$ cat config.mk
export PLATFORM = asap7
export DESIGN_NAME = pinky_fetch_queue
export DESIGN_NICKNAME = d
export VERILOG_FILES = /design/src/rtl/pinky_fetch_queue.sv
export SDC_FILE = /design/constraint.sdc
export NUM_CORES = 1
export LEC_CHECK = 0
export ABC_AREA = 1
export BUFFER_PORTS_ARGS = -buffer_cell BUFx2_ASAP7_75t_R
export CAP_MARGIN = 20
export CORE_MARGIN = 1.5
export CORE_UTILIZATION = 50
export CORNER = TC
export DETAILED_ROUTE_END_ITERATION = 10
export PLACE_DENSITY = 0.71
export SLEW_MARGIN = 40
export SYNTH_ARGS = -nofsm -noshare
export SYNTH_HDL_FRONTEND = slang
export SYNTH_SLANG_ARGS = --single-unit
export TNS_END_PERCENT = 30
$ cat constraint.sdc
# times in ps, capacitances in fF
create_clock -name clk -period 290 [get_ports clk]
set_input_delay 58 -clock clk [delete_from_list [all_inputs] [get_ports clk]]
set_output_delay 58 -clock clk [all_outputs]
set_load 0.5 [all_outputs]
$ cat src/rtl/pinky_fetch_queue.sv
// Instruction prefetch queue with CC-based squashing, SYS stop and redirect flush.
// Optional squash counter output enabled by defining PINKY_FETCH_SQUASH_CNT_EN.
module pinky_fetch_queue #(
  parameter int WIDTH  = 16,
  parameter int ADDR_W = 16,
  parameter int DEPTH  = 4
) (
  input  logic                       clk,
  input  logic                       reset,
  output logic [ADDR_W-1:0]          imem_addr,
  input  logic [WIDTH-1:0]           imem_data,
  input  logic                       z_flag,
  input  logic                       redirect,
  input  logic [ADDR_W-1:0]          redirect_pc,
  output logic                       out_valid,
  input  logic                       out_ready,
  output logic [WIDTH-1:0]           out_ir,
  output logic [ADDR_W-1:0]          out_pc,
  output logic                       halt,
  output logic [$clog2(DEPTH):0]     count
`ifdef PINKY_FETCH_SQUASH_CNT_EN
  ,
  output logic [15:0]                squash_cnt
`endif
);

  localparam int PTR_W = $clog2(DEPTH);
  localparam int CNT_W = PTR_W + 1;
  localparam logic [4:0] OP_SYS = 5'b10011;
  localparam logic [WIDTH-1:0] NOP_WORD = {5'b10100, {(WIDTH-5){1'b0}}};
  localparam logic [CNT_W-1:0] FULL_CNT = CNT_W'(DEPTH);

  typedef enum logic {RUN, STOPPED} state_t;

  state_t            state, state_next;
  logic [ADDR_W-1:0] pc;
  logic [PTR_W-1:0]  wr_ptr, rd_ptr;
  logic [WIDTH-1:0]  ir_mem [DEPTH];
  logic [ADDR_W-1:0] pc_mem [DEPTH];

  logic [4:0]        fetch_op;
  logic [1:0]        fetch_cc;
  logic              squash;
  logic [WIDTH-1:0]  ir_next;
  logic              enq, deq;

  assign fetch_op = imem_data[WIDTH-1:WIDTH-5];
  assign fetch_cc = imem_data[WIDTH-6:WIDTH-7];
  assign squash   = ((fetch_cc == 2'd2) && z_flag) || ((fetch_cc == 2'd3) && !z_flag);
  assign ir_next  = squash ? NOP_WORD : imem_data;

  assign enq       = (state == RUN) && (count < FULL_CNT) && !redirect;
  assign out_valid = (count != '0) && !redirect;
  assign deq       = out_valid && out_ready;

  assign imem_addr = pc;
  assign out_ir    = ir_mem[rd_ptr];
  assign out_pc    = pc_mem[rd_ptr];

  always_ff @(posedge clk or posedge reset) begin
    if (reset) state <= RUN;
    else       state <= state_next;
  end

  // Only an unsquashed SYS stops fetch; a redirect always restarts it.
  always_comb begin
    state_next = state;
    if (redirect)
      state_next = RUN;
    else if (enq && !squash && (fetch_op == OP_SYS))
      state_next = STOPPED;
  end

  always_ff @(posedge clk or posedge reset) begin
    if (reset)         pc <= '0;
    else if (redirect) pc <= redirect_pc;
    else if (enq)      pc <= pc + ADDR_W'(1);
  end

  always_ff @(posedge clk) begin
    if (enq) begin
      ir_mem[wr_ptr] <= ir_next;
      pc_mem[wr_ptr] <= pc;
    end
  end

  always_ff @(posedge clk or posedge reset) begin
    if (reset) begin
      wr_ptr <= '0;
      rd_ptr <= '0;
      count  <= '0;
    end else if (redirect) begin
      wr_ptr <= '0;
      rd_ptr <= '0;
      count  <= '0;
    end else begin
      if (enq) wr_ptr <= wr_ptr + PTR_W'(1);
      if (deq) rd_ptr <= rd_ptr + PTR_W'(1);
      if (enq && !deq)      count <= count + CNT_W'(1);
      else if (!enq && deq) count <= count - CNT_W'(1);
    end
  end

  // Halt is sticky: once a SYS leaves the queue only reset clears it.
  always_ff @(posedge clk or posedge reset) begin
    if (reset)
      halt <= 1'b0;
    else if (deq && (out_ir[WIDTH-1:WIDTH-5] == OP_SYS))
      halt <= 1'b1;
  end

`ifdef PINKY_FETCH_SQUASH_CNT_EN
  always_ff @(posedge clk or posedge reset) begin
    if (reset)
      squash_cnt <= '0;
    else if (enq && squash && (squash_cnt != 16'hFFFF))
      squash_cnt <= squash_cnt + 16'd1;
  end
`endif

endmodule

# --- Yosys cells after proc, flatten, opt, wreduce, memory -nomap -nowiden ---
# Memory sizes are Yosys's and may differ from the RTL's.
# Index checks and enable logic that the tools add are counted.
totals:
  reg_bits: 25
  ram_bits: 128
  inputBits: 37
  out_inout_bits: 53
  wordCells: 55
  memories: 2
memory_table:
  columns: ["name", "depth", "width", "rd", "rd_ports_with_merged_regs", "wr", "line_no", "rtl"]
  rows:
  - ["ir_mem", 4, 16, 1, 0, 1, "38", "logic [WIDTH-1:0] ir_mem [DEPTH];"]
  - ["pc_mem", 4, 16, 1, 0, 1, "39", "logic [ADDR_W-1:0] pc_mem [DEPTH];"]
op_classes:
  n_addsub: 5
  n_lt_le_gt_ge: 1
  n_eq_ne: 4
  n_mux: 14
  bitwise: 1
  n_reduce_logical: 22
ops:
  columns: ["cell", "count"]
  rows:
  - ["$mux W16", 3]
  - ["$add A16 B1 Y16 const B", 1]
  - ["$logic_and A1 B1 Y1", 11]
  - ["$eq A5 B5 Y1 const B", 2]
  - ["$mux W3", 3]
  - ["$mux W2", 4]
  - ["$reduce_bool A2 Y1", 3]
  - ["$reduce_bool A3 Y1", 2]
  - ["$logic_not A1 Y1", 5]
  - ["$add A2 B1 Y2 const B", 2]
  - ["$eq A2 B2 Y1 const B", 2]
  - ["$mux W1", 4]
  - ["$add A3 B1 Y3 const B", 1]
  - ["$lt A3 B3 Y1 const B", 1]
  - ["$sub A3 B1 Y3 const B", 1]
  - ["$logic_or A1 B1 Y1", 1]
  - ["$not A1 Y1", 1]

# --- Depth between registers and ports, before layout ---
# Gate-level depths: netlist of run 1.
depth:
  depth_word: 8
  depth_mapped: 9
  mapped_depth_nobuf: 8

# --- Worst setup path after synthesis of run 1 ---
# OpenSTA, ideal clock, no wires.
synth_path:
  kind: "reg-to-output"
  start: "reg rd_ptr[0]"
  end: "out out_ir[9]"
  arrival_time_ps: 215.7
  t_required_ps: 232.0
  setup_slack_ps: 16.3
  stages_incl_launch_ff: 7
  n_path_buf: 2
  path_cell_list: "DFFASRHQNx1 INVx2 BUFx3 BUFx2 AO21x1 AO21x1 NAND2x1"
synth_between:
  elab_chain_len: 1
synth_rtl:
  columns: ["element", "line_no", "rtl"]
  rows:
  - ["from (decl)", "37", "logic [PTR_W-1:0] wr_ptr, rd_ptr;"]
  - ["from (signal assigned)", "98", "if (deq) rd_ptr <= rd_ptr + PTR_W'(1);"]
  - ["$mem_v2 Z4 W16", null, null]
  - ["to (decl)", "17", "output logic [WIDTH-1:0] out_ir,"]
# Every way passes these cells.

# --- Final worst setup path of run 1 ---
layout_path:
  start: "reg rd_ptr[0]"
  end: "out out_pc[10]"
layout_between:
  elab_chain_len: 1
layout_rtl:
  columns: ["element", "line_no", "rtl"]
  rows:
  - ["$mem_v2 Z4 W16", null, null]
  - ["to (decl)", "18", "output logic [ADDR_W-1:0] out_pc,"]
# Every way passes these cells.

==> results of run 1 <==
layer usage:
metal  up-vias  GRT usage  wire, microns
M5           0    0.01965             56
M2        3986     0.1955            889
M6           0          0              0
M7           -          0              0
M3         315     0.1644           1018
M4          74    0.02212            149
M1        3000          -              -
sequential cells by signal, summed over array words and instances (netlist names):
register,flops
ir_mem,64
pc_mem,64
imem_addr,16
count,3
rd_ptr,2
wr_ptr,2
halt,1
state,1
final timing paths:
check	from	slack (ps)	endpoint	depth (start not counted)
worst max-delay path	rd_ptr[0]	-62	out_pc[10]	6
worst min-delay path	reset	4	count[1]	3
worst max register to register	state	12	pc_mem[3][9]	6
worst min register to register	ir_mem[0][9]	52	ir_mem[0][9]	1
max in group asynchronous	reset	255	rd_ptr[1]	3
min in group clk	redirect_pc[3]	11	imem_addr[3]	3
power breakdown:
part,switching (mW),internal [mW]
clock network,0.264,0.343
registers,0.185,1.11
logic,0.623,0.694
total,1.07,2.15
kinds of logic (layout without fill, tap and decap cells):
logic type	after synthesis	after routing	synth area share
compound gates	300	300	0.2614
simple gates	242	242	0.2069
flops	153	153	0.4297
buf+inv	149	267	0.08660
xor+xnor	10	10	0.01499
other cells	1	25	0.0004016
placed cells by master, fill, tap and decap left out, drive strengths merged:
cell type | netlist | routed
OAI21 | 24 | 24
AO22 | 1 | 1
OR3 | 10 | 10
OR2 | 1 | 1
XNOR2 | 1 | 1
DFFHQN | 128 | 128
XOR2 | 9 | 9
DFFASRHQN | 25 | 25
OA211 | 1 | 1
TIEHI | 1 | 25
AND2 | 11 | 11
OAI22 | 4 | 4
NAND2 | 59 | 59
OA21 | 8 | 8
AO221 | 2 | 2
NAND3 | 3 | 3
NOR2 | 146 | 146
INV | 94 | 104
NOR3 | 1 | 1
AO32 | 1 | 1
AOI21 | 11 | 11
BUF | 55 | 163
AOI22 | 7 | 7
AO21 | 241 | 241
AND3 | 10 | 10
OR4 | 1 | 1
area by class of cell:
cell class / instances / area share
clock buffers: 22 / 0.03598
inverters: 94 / 0.03552
repair buffers: 141 / 0.09822
well taps: 108 / 0.02499
multi-input cells: 552 / 0.4177
flip-flops and latches: 153 / 0.3714
tie cells: 25 / 0.008677
clock inverters: 10 / 0.007520
what timing repair did:
item / 4_1_cts / 5_1_grt
gates resized for setup: 20 / 12
gates cloned: 1 / 0
hold buffers: 12 / 1
pin swaps: 24 / 10
setup buffers: 4 / 0
setup endpoints to repair: 37 / 40
hold endpoints to repair: 12 / 1
worst min-delay path, stage by stage:
cell and delay [ps]:
BUFx2 15, INVx1 7, BUFx3 41
==> impl_metrics.csv, run 1 <==
group,metric,value,unit
grt,grtUsageTotal,0.08251,
floorplan,core,214.9,sq um
placement,hpwl,1453,microns
floorplan,io_pins,90,
placement,place_congestion,0.5281,
worst_setup_path,crit_fanout,29,
sta,finalHoldViolations,0,
synthesis,synth.yosys.seq_area_share,0.4297,
sta,setup_viol,33,
final_layout,fin_nets,1021,
grt,grt_pass1_wl,3427,microns
final_layout,multiInputGateArea,52.65,sq um
synthesis,synthCells,855,
flow_run,maxCapViolCount,0,
final_layout,syn_to_final_growth,15.70,%
worst_setup_path,path_cells,"INVx2, BUFx12f, AO21x1, AO21x1, NAND2x1, BUFx3",
synthesis,yosysMostFrequentCell,"AO21x1",
detailed_routing,vias,7375,
final_layout,antenna_cells,0,
detailed_routing,final_antenna_net_count,0,
synthesis,synth_top_area_share,0.3427,
clock_network,clk_latency,85,ps
synthesis,synthesis.area,108.9,sq um
grt,overflow,0,
synthesis,synthArstFlopShare,0.1634,
detailed_routing,drt_iter0_markers,136,
detailed_routing,wl_per_cell,1.912,microns
sta,slew_viol_final,0,
sta,tightest_slew,108.3,ps
worst_setup_path,cp_data_arrival_time,294,ps
placement,place_inst,1055,
sta,setup_slack,-61.94,ps
power_and_ir_drop,p_leak,103.2,nW
worst_setup_path,slowest_delay,68,ps
clock_network,htreeDepth,4,
worst_setup_path,cpMostUsedCell,"AO21x1",
synthesis,ys_top_cells_by_count,"225 x AO21x1, 142 x NOR2x1, 128 x DFFHQNx1, 84 x INVx1, 51 x NAND2x1",
final_layout,seq_area,46.80,sq um
sta,tns,-1860,ps
detailed_routing,drc,0,
floorplan,die_area,315.4,sq um
power_and_ir_drop,powerDensity,25570,nW/um^2
run_status,violations,"setup timing",
clock_network,cts_root_buf,"BUFx4",
synthesis,ys_warn_count,1,
placement,io_buffer_count,89,
floorplan,rows,54,
sta,fin_crit_sh,1.214,
placement,place_ws,18.81,ps
run_status,status,"complete, but fails checks",
clock_network,cts.clk_slew.worst_paths,16,ps
synthesis,ys_ff_latch,153,
placement,place_area,118.3,sq um
sta,skew,5.833,ps
worst_setup_path,cp.required,232,ps
synthesis,avgSynthCellArea,0.1274,sq um
floorplan,die_h,17.76,microns
final_layout,final_cell_area,126.0,sq um
final_layout,drive_gt1_frac,0.2528,
worst_setup_path,path_buf_inv,3,
detailed_routing,vias_per_cell,6.674,
floorplan,start_util,0.5068,
sta,hold_ws,3.631,ps
clock_network,cts_made_buffers,17,
power_and_ir_drop,ir_drop,7.342,mV
final_layout,fin_cells,1105,
worst_setup_path,critPathSlowestCell,"DFFASRHQNx1",
clock_network,cts_tree,"built",
sta,rsz0062_at_grt,"true",
worst_setup_path,endpoint_kind,"output port",
synthesis,synthDistinctLibCells,39,
hold_path,hold_path.class,"input pin to async pin",
worst_setup_path,crit_type,"flop to output port",
clock_network,cts_max_path_buffers,2,
sta,fmax,2841,MHz
grt,grt_max_degree,39,
power_and_ir_drop,power.total,3.222,mW
final_layout,nFillCells,1157,
synthesis,synth_top_area_cell,"DFFHQNx1",
final_layout,postLayoutCoreUtil,0.5864,
detailed_routing,routed_wl,2113,microns
synthesis,ys_top_cells_by_area,"DFFHQNx1 34%, AO21x1 18%, NOR2x1 11%, DFFASRHQNx1 8.7%, NAND2x1 4.1%",
worst_setup_path,crit_path_start_kind,"flop",
floorplan,die_w,17.76,microns
clock_network,cts_num_sinks,153,
sta,fin_crit,351.9,ps
detailed_routing,drt-pass1-iter-count,3,
grt,grt_pass1_vias,6922,
synthesis,synthFlopType,"DFFHQNx1",
sta,max-slew-margin-rel,0.6615,
worst_setup_path,cp_top_family,"buffers and inverters",
No activity file was read; power rests on OpenSTA's default activity.
==> run 2, diff against run 1 <==
--- a/config.mk
+++ b/config.mk
@@ -11,6 +11,7 @@
 export CORE_MARGIN = 1.5
 export CORE_UTILIZATION = 50
 export CORNER = TC
+export CTS_BUF_LIST = BUFx8_ASAP7_75t_R
 export DETAILED_ROUTE_END_ITERATION = 10
 export PLACE_DENSITY = 0.71
 export SLEW_MARGIN = 40
==> run 2 against run 1 <==
Effect of this change: the run still ends with setup timing unresolved; critical path depth unchanged; global-route usage about the same; critical path type unchanged; via count decreased by 0.80%; die area unchanged; core utilization decreased by 1.1 points; worst hold slack improved by 8.4 ps; clock skew decreased by 0.86 ps; combinational power about the same; first-iteration DRC count increased by 23%; routed wire length decreased by 0.76%; non-clock buffer count decreased by 13.
==> impl_metrics.csv, run 2 (synthesis results as in run 1) <==
group,metric,value,unit
sta,slew_viol_final,0,
worst_setup_path,cp-startpoint,"rd_ptr[0]",
run_status,status,"complete, but fails checks",
sta,tightest_slew,109.2,ps
flow_run,maxCapViolCount,0,
hold_path,hold_path.class,"input pin to flop",
detailed_routing,routed_wl,2097,microns
clock_network,cts_max_path_buffers,2,
power_and_ir_drop,p_leak,99.75,nW
worst_setup_path,crit_type,"flop to output port",
grt,grt_pass1_wl,3410,microns
final_layout,fin_nets,1008,
final_layout,antenna_cells,0,
worst_setup_path,rr_endpoint,"pc_mem[3][6]",
run_status,violations,"setup timing",
grt,overflow,0,
sta,tns,-1188,ps
worst_setup_path,endpoint_kind,"output port",
final_layout,final_cell_mix,"225 x AO21x1, 142 x NOR2x1, 128 x DFFHQNx1",
sta,fin_crit,331.0,ps
placement,place_ws,18.81,ps
floorplan,die_w,17.76,microns
detailed_routing,drt_iter0_markers,167,
grt,grt_pass1_vias,6871,
final_layout,drive_gt1_frac,0.2337,
grt,grtUsageTotal,0.08219,
sta,skew,4.975,ps
sta,finalHoldViolations,0,
clock_network,htreeDepth,4,
placement,place_congestion,0.5281,
detailed_routing,final_antenna_net_count,0,
worst_setup_path,cp.required,232,ps
floorplan,io_pins,90,
placement,io_buffer_count,89,
final_layout,fin_cells,1092,
clock_network,cts_made_buffers,17,
final_layout,postLayoutCoreUtil,0.5758,
placement,hpwl,1453,microns
floorplan,rows,54,
floorplan,start_util,0.5068,
detailed_routing,vias,7316,
worst_setup_path,r2r_slack,12,ps
clock_network,cts_tree,"built",
worst_setup_path,cp_data_arrival_time,273,ps
worst_setup_path,crit_path_start_kind,"flop",
floorplan,die_h,17.76,microns
clock_network,cts_num_sinks,153,
worst_setup_path,r2r_cells,6,
sta,rsz0062_at_grt,"true",
worst_setup_path,critPathCapture,"out_ir[15]",
clock_network,clk_latency,64,ps
detailed_routing,drc,0,
sta,setup_slack,-41.05,ps
power_and_ir_drop,ir_drop,6.182,mV
clock_network,cts_root_buf,"BUFx8",
floorplan,die_area,315.4,sq um
final_layout,final_common_cell,"AO21x1",
detailed_routing,vias_per_cell,6.700,
hold_path,min-delay-start,"redirect_pc[3]",
grt,grt_max_degree,39,
floorplan,core,214.9,sq um
power_and_ir_drop,powerDensity,24980,nW/um^2
detailed_routing,wl_per_cell,1.920,microns
placement,place_inst,1055,
final_layout,syn_to_final_growth,13.63,%
detailed_routing,drt-pass1-iter-count,4,
sta,fmax,3021,MHz
sta,setup_viol,32,
worst_setup_path,r2r-start,"state",
worst_setup_path,crit_fanout,25,
sta,max-slew-margin-rel,0.6589,
clock_network,cts.clk_slew.worst_paths,18,ps
sta,fin_crit_sh,1.142,
-- run 2: cell types whose count changed in the layout (fill, tap and decap cells not counted), moves of 2 or more --
cell	delta
INVx1	+9
BUFx2	-11
BUFx8	+18
BUFx4f	-2
BUFx10	-19
INVx2	-6
-- run 2: final cells by class --
type / count / area [sq um]
clock buffers: 18 / 3.149
clock inverters: 14 / 1.210
fillers: 1180 / 91.17
inverters: 94 / 4.345
multi-input cells: 552 / 52.65
flip-flops and latches: 153 / 46.80
well taps: 108 / 3.149
tie cells: 25 / 1.094
repair buffers: 128 / 11.37
-- run 2: critical path, cell delays in order, from the launching register on --
cell and delay, ps:
DFFASRHQNx1 70, BUFx3 31, BUFx12f 24, AO21x1 24, AO21x1 23, NAND2x1 16, BUFx2 20
-- run 2: metrics by stage --
stage	cell area, sq um	hold WS [ps]	total power [mW]
floorplan	110.0	49.28	2.345
global placement	118.3	50.40	2.585
detailed placement	118.3	51.44	2.594
CTS	123.7	11.26	3.103
global route	123.8	9.358	3.211
finish	123.8	12.03	3.092
-- run 2: report_power, final --
group / leakage [nW] / internal (mW) / switching, mW / total [mW]
Sequential: 33.5 / 1.11 / 0.183 / 1.29
Clock: 5.70 / 0.233 / 0.253 / 0.486
Combinational: 60.5 / 0.690 / 0.621 / 1.31
Total: 99.8 / 2.03 / 1.06 / 3.09
-- run 2: worst min-delay path by stage --
stage                         to  slack (ps)  depth (start not counted)
global placement    ir_mem[3][9]          50                          1
floorplan           ir_mem[3][9]          49                          1
CTS                 imem_addr[3]          11                          2
detailed placement  ir_mem[3][9]          51                          1
finish              imem_addr[3]          12                          2
global route        imem_addr[3]           9                          2
-- run 2: what timing repair did --
item / CTS / global route
pin swaps: 22 / 7
resized for setup: 13 / 7
setup buffers: 4 / 0
hold buffers: 0 / 0
hold endpoints to repair: 0 / 0
gates cloned: 1 / 0
setup endpoints to repair: 32 / 33
-- run 2: layer usage --
metal / track usage / up-vias / routed length [microns]
M3: 0.1629 / 331 / 1014
M2: 0.1953 / 3942 / 878
M7: 0 / - / 0
M4: 0.02286 / 69 / 154
M1: - / 2974 / -
M6: 0 / 0 / 0
M5: 0.01915 / 0 / 50
==> run 3, diff against run 2 <==
--- a/config.mk
+++ b/config.mk
@@ -12,6 +12,7 @@
 export CORE_UTILIZATION = 50
 export CORNER = TC
 export CTS_BUF_LIST = BUFx8_ASAP7_75t_R
+export CTS_CLUSTER_SIZE = 8
 export DETAILED_ROUTE_END_ITERATION = 10
 export PLACE_DENSITY = 0.71
 export SLEW_MARGIN = 40
==> constraint.sdc (replaced) <==
# times in ps, capacitances in fF
create_clock -name clk -period 360 [get_ports clk]
set_input_delay 72 -clock clk [delete_from_list [all_inputs] [get_ports clk]]
set_output_delay 72 -clock clk [all_outputs]
set_load 0.5 [all_outputs]
==> run 3 against run 2 <==
Effect of this change: the run now ends clean; largest cell class unchanged; highest routed layer unchanged; first-iteration DRC count down 1.8%; critical path depth down 1; critical path type unchanged; critical endpoint is now out_pc[14]; non-clock buffer count down 18; register-to-register slack better by 7 ps; largest power group is now registers.
==> impl_metrics.csv, run 3 (synthesis results as in run 1) <==
group,metric,value,unit
worst_setup_path,r2r-start,"count[2]",
detailed_routing,vias,7318,
floorplan,start_util,0.5068,
final_layout,fin_cells,1074,
run_status,status,"completed",
worst_setup_path,cp-startpoint,"rd_ptr[0]",
sta,fmax,2829,MHz
final_layout,postLayoutCoreUtil,0.5685,
floorplan,rows,54,
sta,finalHoldViolations,0,
power_and_ir_drop,power.total,2.462,mW
clock_network,cts.clk_slew.worst_paths,19,ps
worst_setup_path,cp.required,288,ps
final_layout,antenna_cells,0,
worst_setup_path,endpoint_kind,"output port",
worst_setup_path,crit_path_start_kind,"flop",
final_layout,final_common_cell,"AO21x1",
detailed_routing,routed_wl,2125,microns
detailed_routing,vias_per_cell,6.814,
grt,grt_max_degree,53,
hold_path,hold_path.class,"input pin to flop",
floorplan,die_area,315.4,sq um
floorplan,die_w,17.76,microns
clock_network,cts_max_path_buffers,2,
worst_setup_path,r2r_cells,6,
grt,grt_pass1_vias,6789,
sta,tns,0,ps
final_layout,final_cell_mix,"225 x AO21x1, 142 x NOR2x1, 128 x DFFHQNx1",
grt,overflow,0,
placement,hpwl,1434,microns
clock_network,cts_tree,"built",
sta,hold_ws,26.82,ps
floorplan,die_h,17.76,microns
placement,place_area,116.2,sq um
detailed_routing,drt_iter0_markers,164,
placement,place_inst,1038,
final_layout,drive_gt1_frac,0.2205,
clock_network,cts_hold_buf,0,
power_and_ir_drop,p_leak,95.81,nW
clock_network,cts_made_buffers,17,
clock_network,cts_num_sinks,153,
placement,place_congestion,0.5418,
sta,fin_crit_sh,0.9820,
power_and_ir_drop,ir_drop,5.209,mV
final_layout,fin_nets,990,
sta,rsz0062_at_grt,"true",
sta,fin_crit,353.5,ps
floorplan,core,214.9,sq um
sta,setup_viol,0,
worst_setup_path,crit_fanout,48,
floorplan,io_pins,90,
grt,grtUsageTotal,0.08097,
sta,setup_slack,6.478,ps
detailed_routing,drc,0,
clock_network,clk_latency,64,ps
sta,slew_viol_final,0,
sta,tightest_slew,124.7,ps
flow_run,maxCapViolCount,0,
grt,grt_pass1_wl,3373,microns
clock_network,htreeDepth,4,
worst_setup_path,rr_endpoint,"ir_mem[2][14]",
detailed_routing,drt-pass1-iter-count,4,
sta,max-slew-margin-rel,0.6104,
worst_setup_path,r2r_slack,19,ps
placement,io_buffer_count,89,
worst_setup_path,crit_type,"flop to output port",
detailed_routing,final_antenna_net_count,0,
power_and_ir_drop,powerDensity,20150,nW/um^2
final_layout,syn_to_final_growth,12.18,%
clock_network,cts_root_buf,"BUFx8",
placement,place_ws,22.17,ps
worst_setup_path,critPathCapture,"out_pc[14]",
worst_setup_path,cp_data_arrival_time,282,ps
sta,skew,4.322,ps
final_layout,final_cell_area,122.2,sq um
detailed_routing,wl_per_cell,1.979,microns
[run 3: changes by cell type in the layout (fill, tap and decap cells not counted), sizes merged]
cell     before  now
BUF         146  128
CKINVDC       0    3
INV         108  105
[run 3: worst min-delay path by stage]
| stage | slack, ps | end | start | depth (start not counted) |
|---|---|---|---|---|
| 2_1_floorplan | 49 | ir_mem[3][9] | ir_mem[3][9] | 1 |
| 3_3_place_gp | 51 | ir_mem[3][9] | ir_mem[3][9] | 1 |
| 3_5_place_dp | 51 | ir_mem[3][9] | ir_mem[3][9] | 1 |
| 4_1_cts | 26 | imem_addr[3] | redirect_pc[3] | 2 |
| 5_1_grt | 24 | imem_addr[3] | redirect_pc[3] | 2 |
| 6_report | 27 | imem_addr[11] | redirect_pc[11] | 3 |
[run 3: worst max-delay path, cell delays in order (launching register included)]
cell	delay, ps
DFFASRHQNx1	73
BUFx10	40
AO21x1	32
AO21x1	23
NAND2x1	16
BUFx2	20
[run 3: final cells by class]
cell class | count | area [sq um]
timing repair buffer | 110 | 8.996
inverter | 94 | 4.374
sequential | 153 | 46.80
multi-input combinational | 552 | 52.65
clock inverter | 14 | 1.983
tap | 108 | 3.149
clock buffer | 18 | 3.149
tie | 25 | 1.094
fill | 1180 | 92.74
[run 3: repair_timing]
item	in CTS	in global routing
setup buffers	3	0
resized for setup	5	10
endpoints found under the setup margin	16	23
pin swaps	0	1
gates cloned	0	1
[run 3: routing by layer]
metal  wire length, microns  up-vias  GRT usage  part of all wire
M6                        0        0          0                 0
M7                        0        -          0                 0
M3                     1017      319     0.1602              0.48
M4                      161       73    0.02151             0.076
M5                       62        0    0.02154             0.029
M2                      884     3988     0.1913              0.42
M1                        -     2938          -                 -
[run 3: where the power goes]
| group | total, mW | switching, mW | internal, mW |
|---|---|---|---|
| clock network | 0.406 | 0.214 | 0.192 |
| logic | 1.01 | 0.493 | 0.517 |
| registers | 1.05 | 0.152 | 0.894 |
| total | 2.46 | 0.859 | 1.60 |
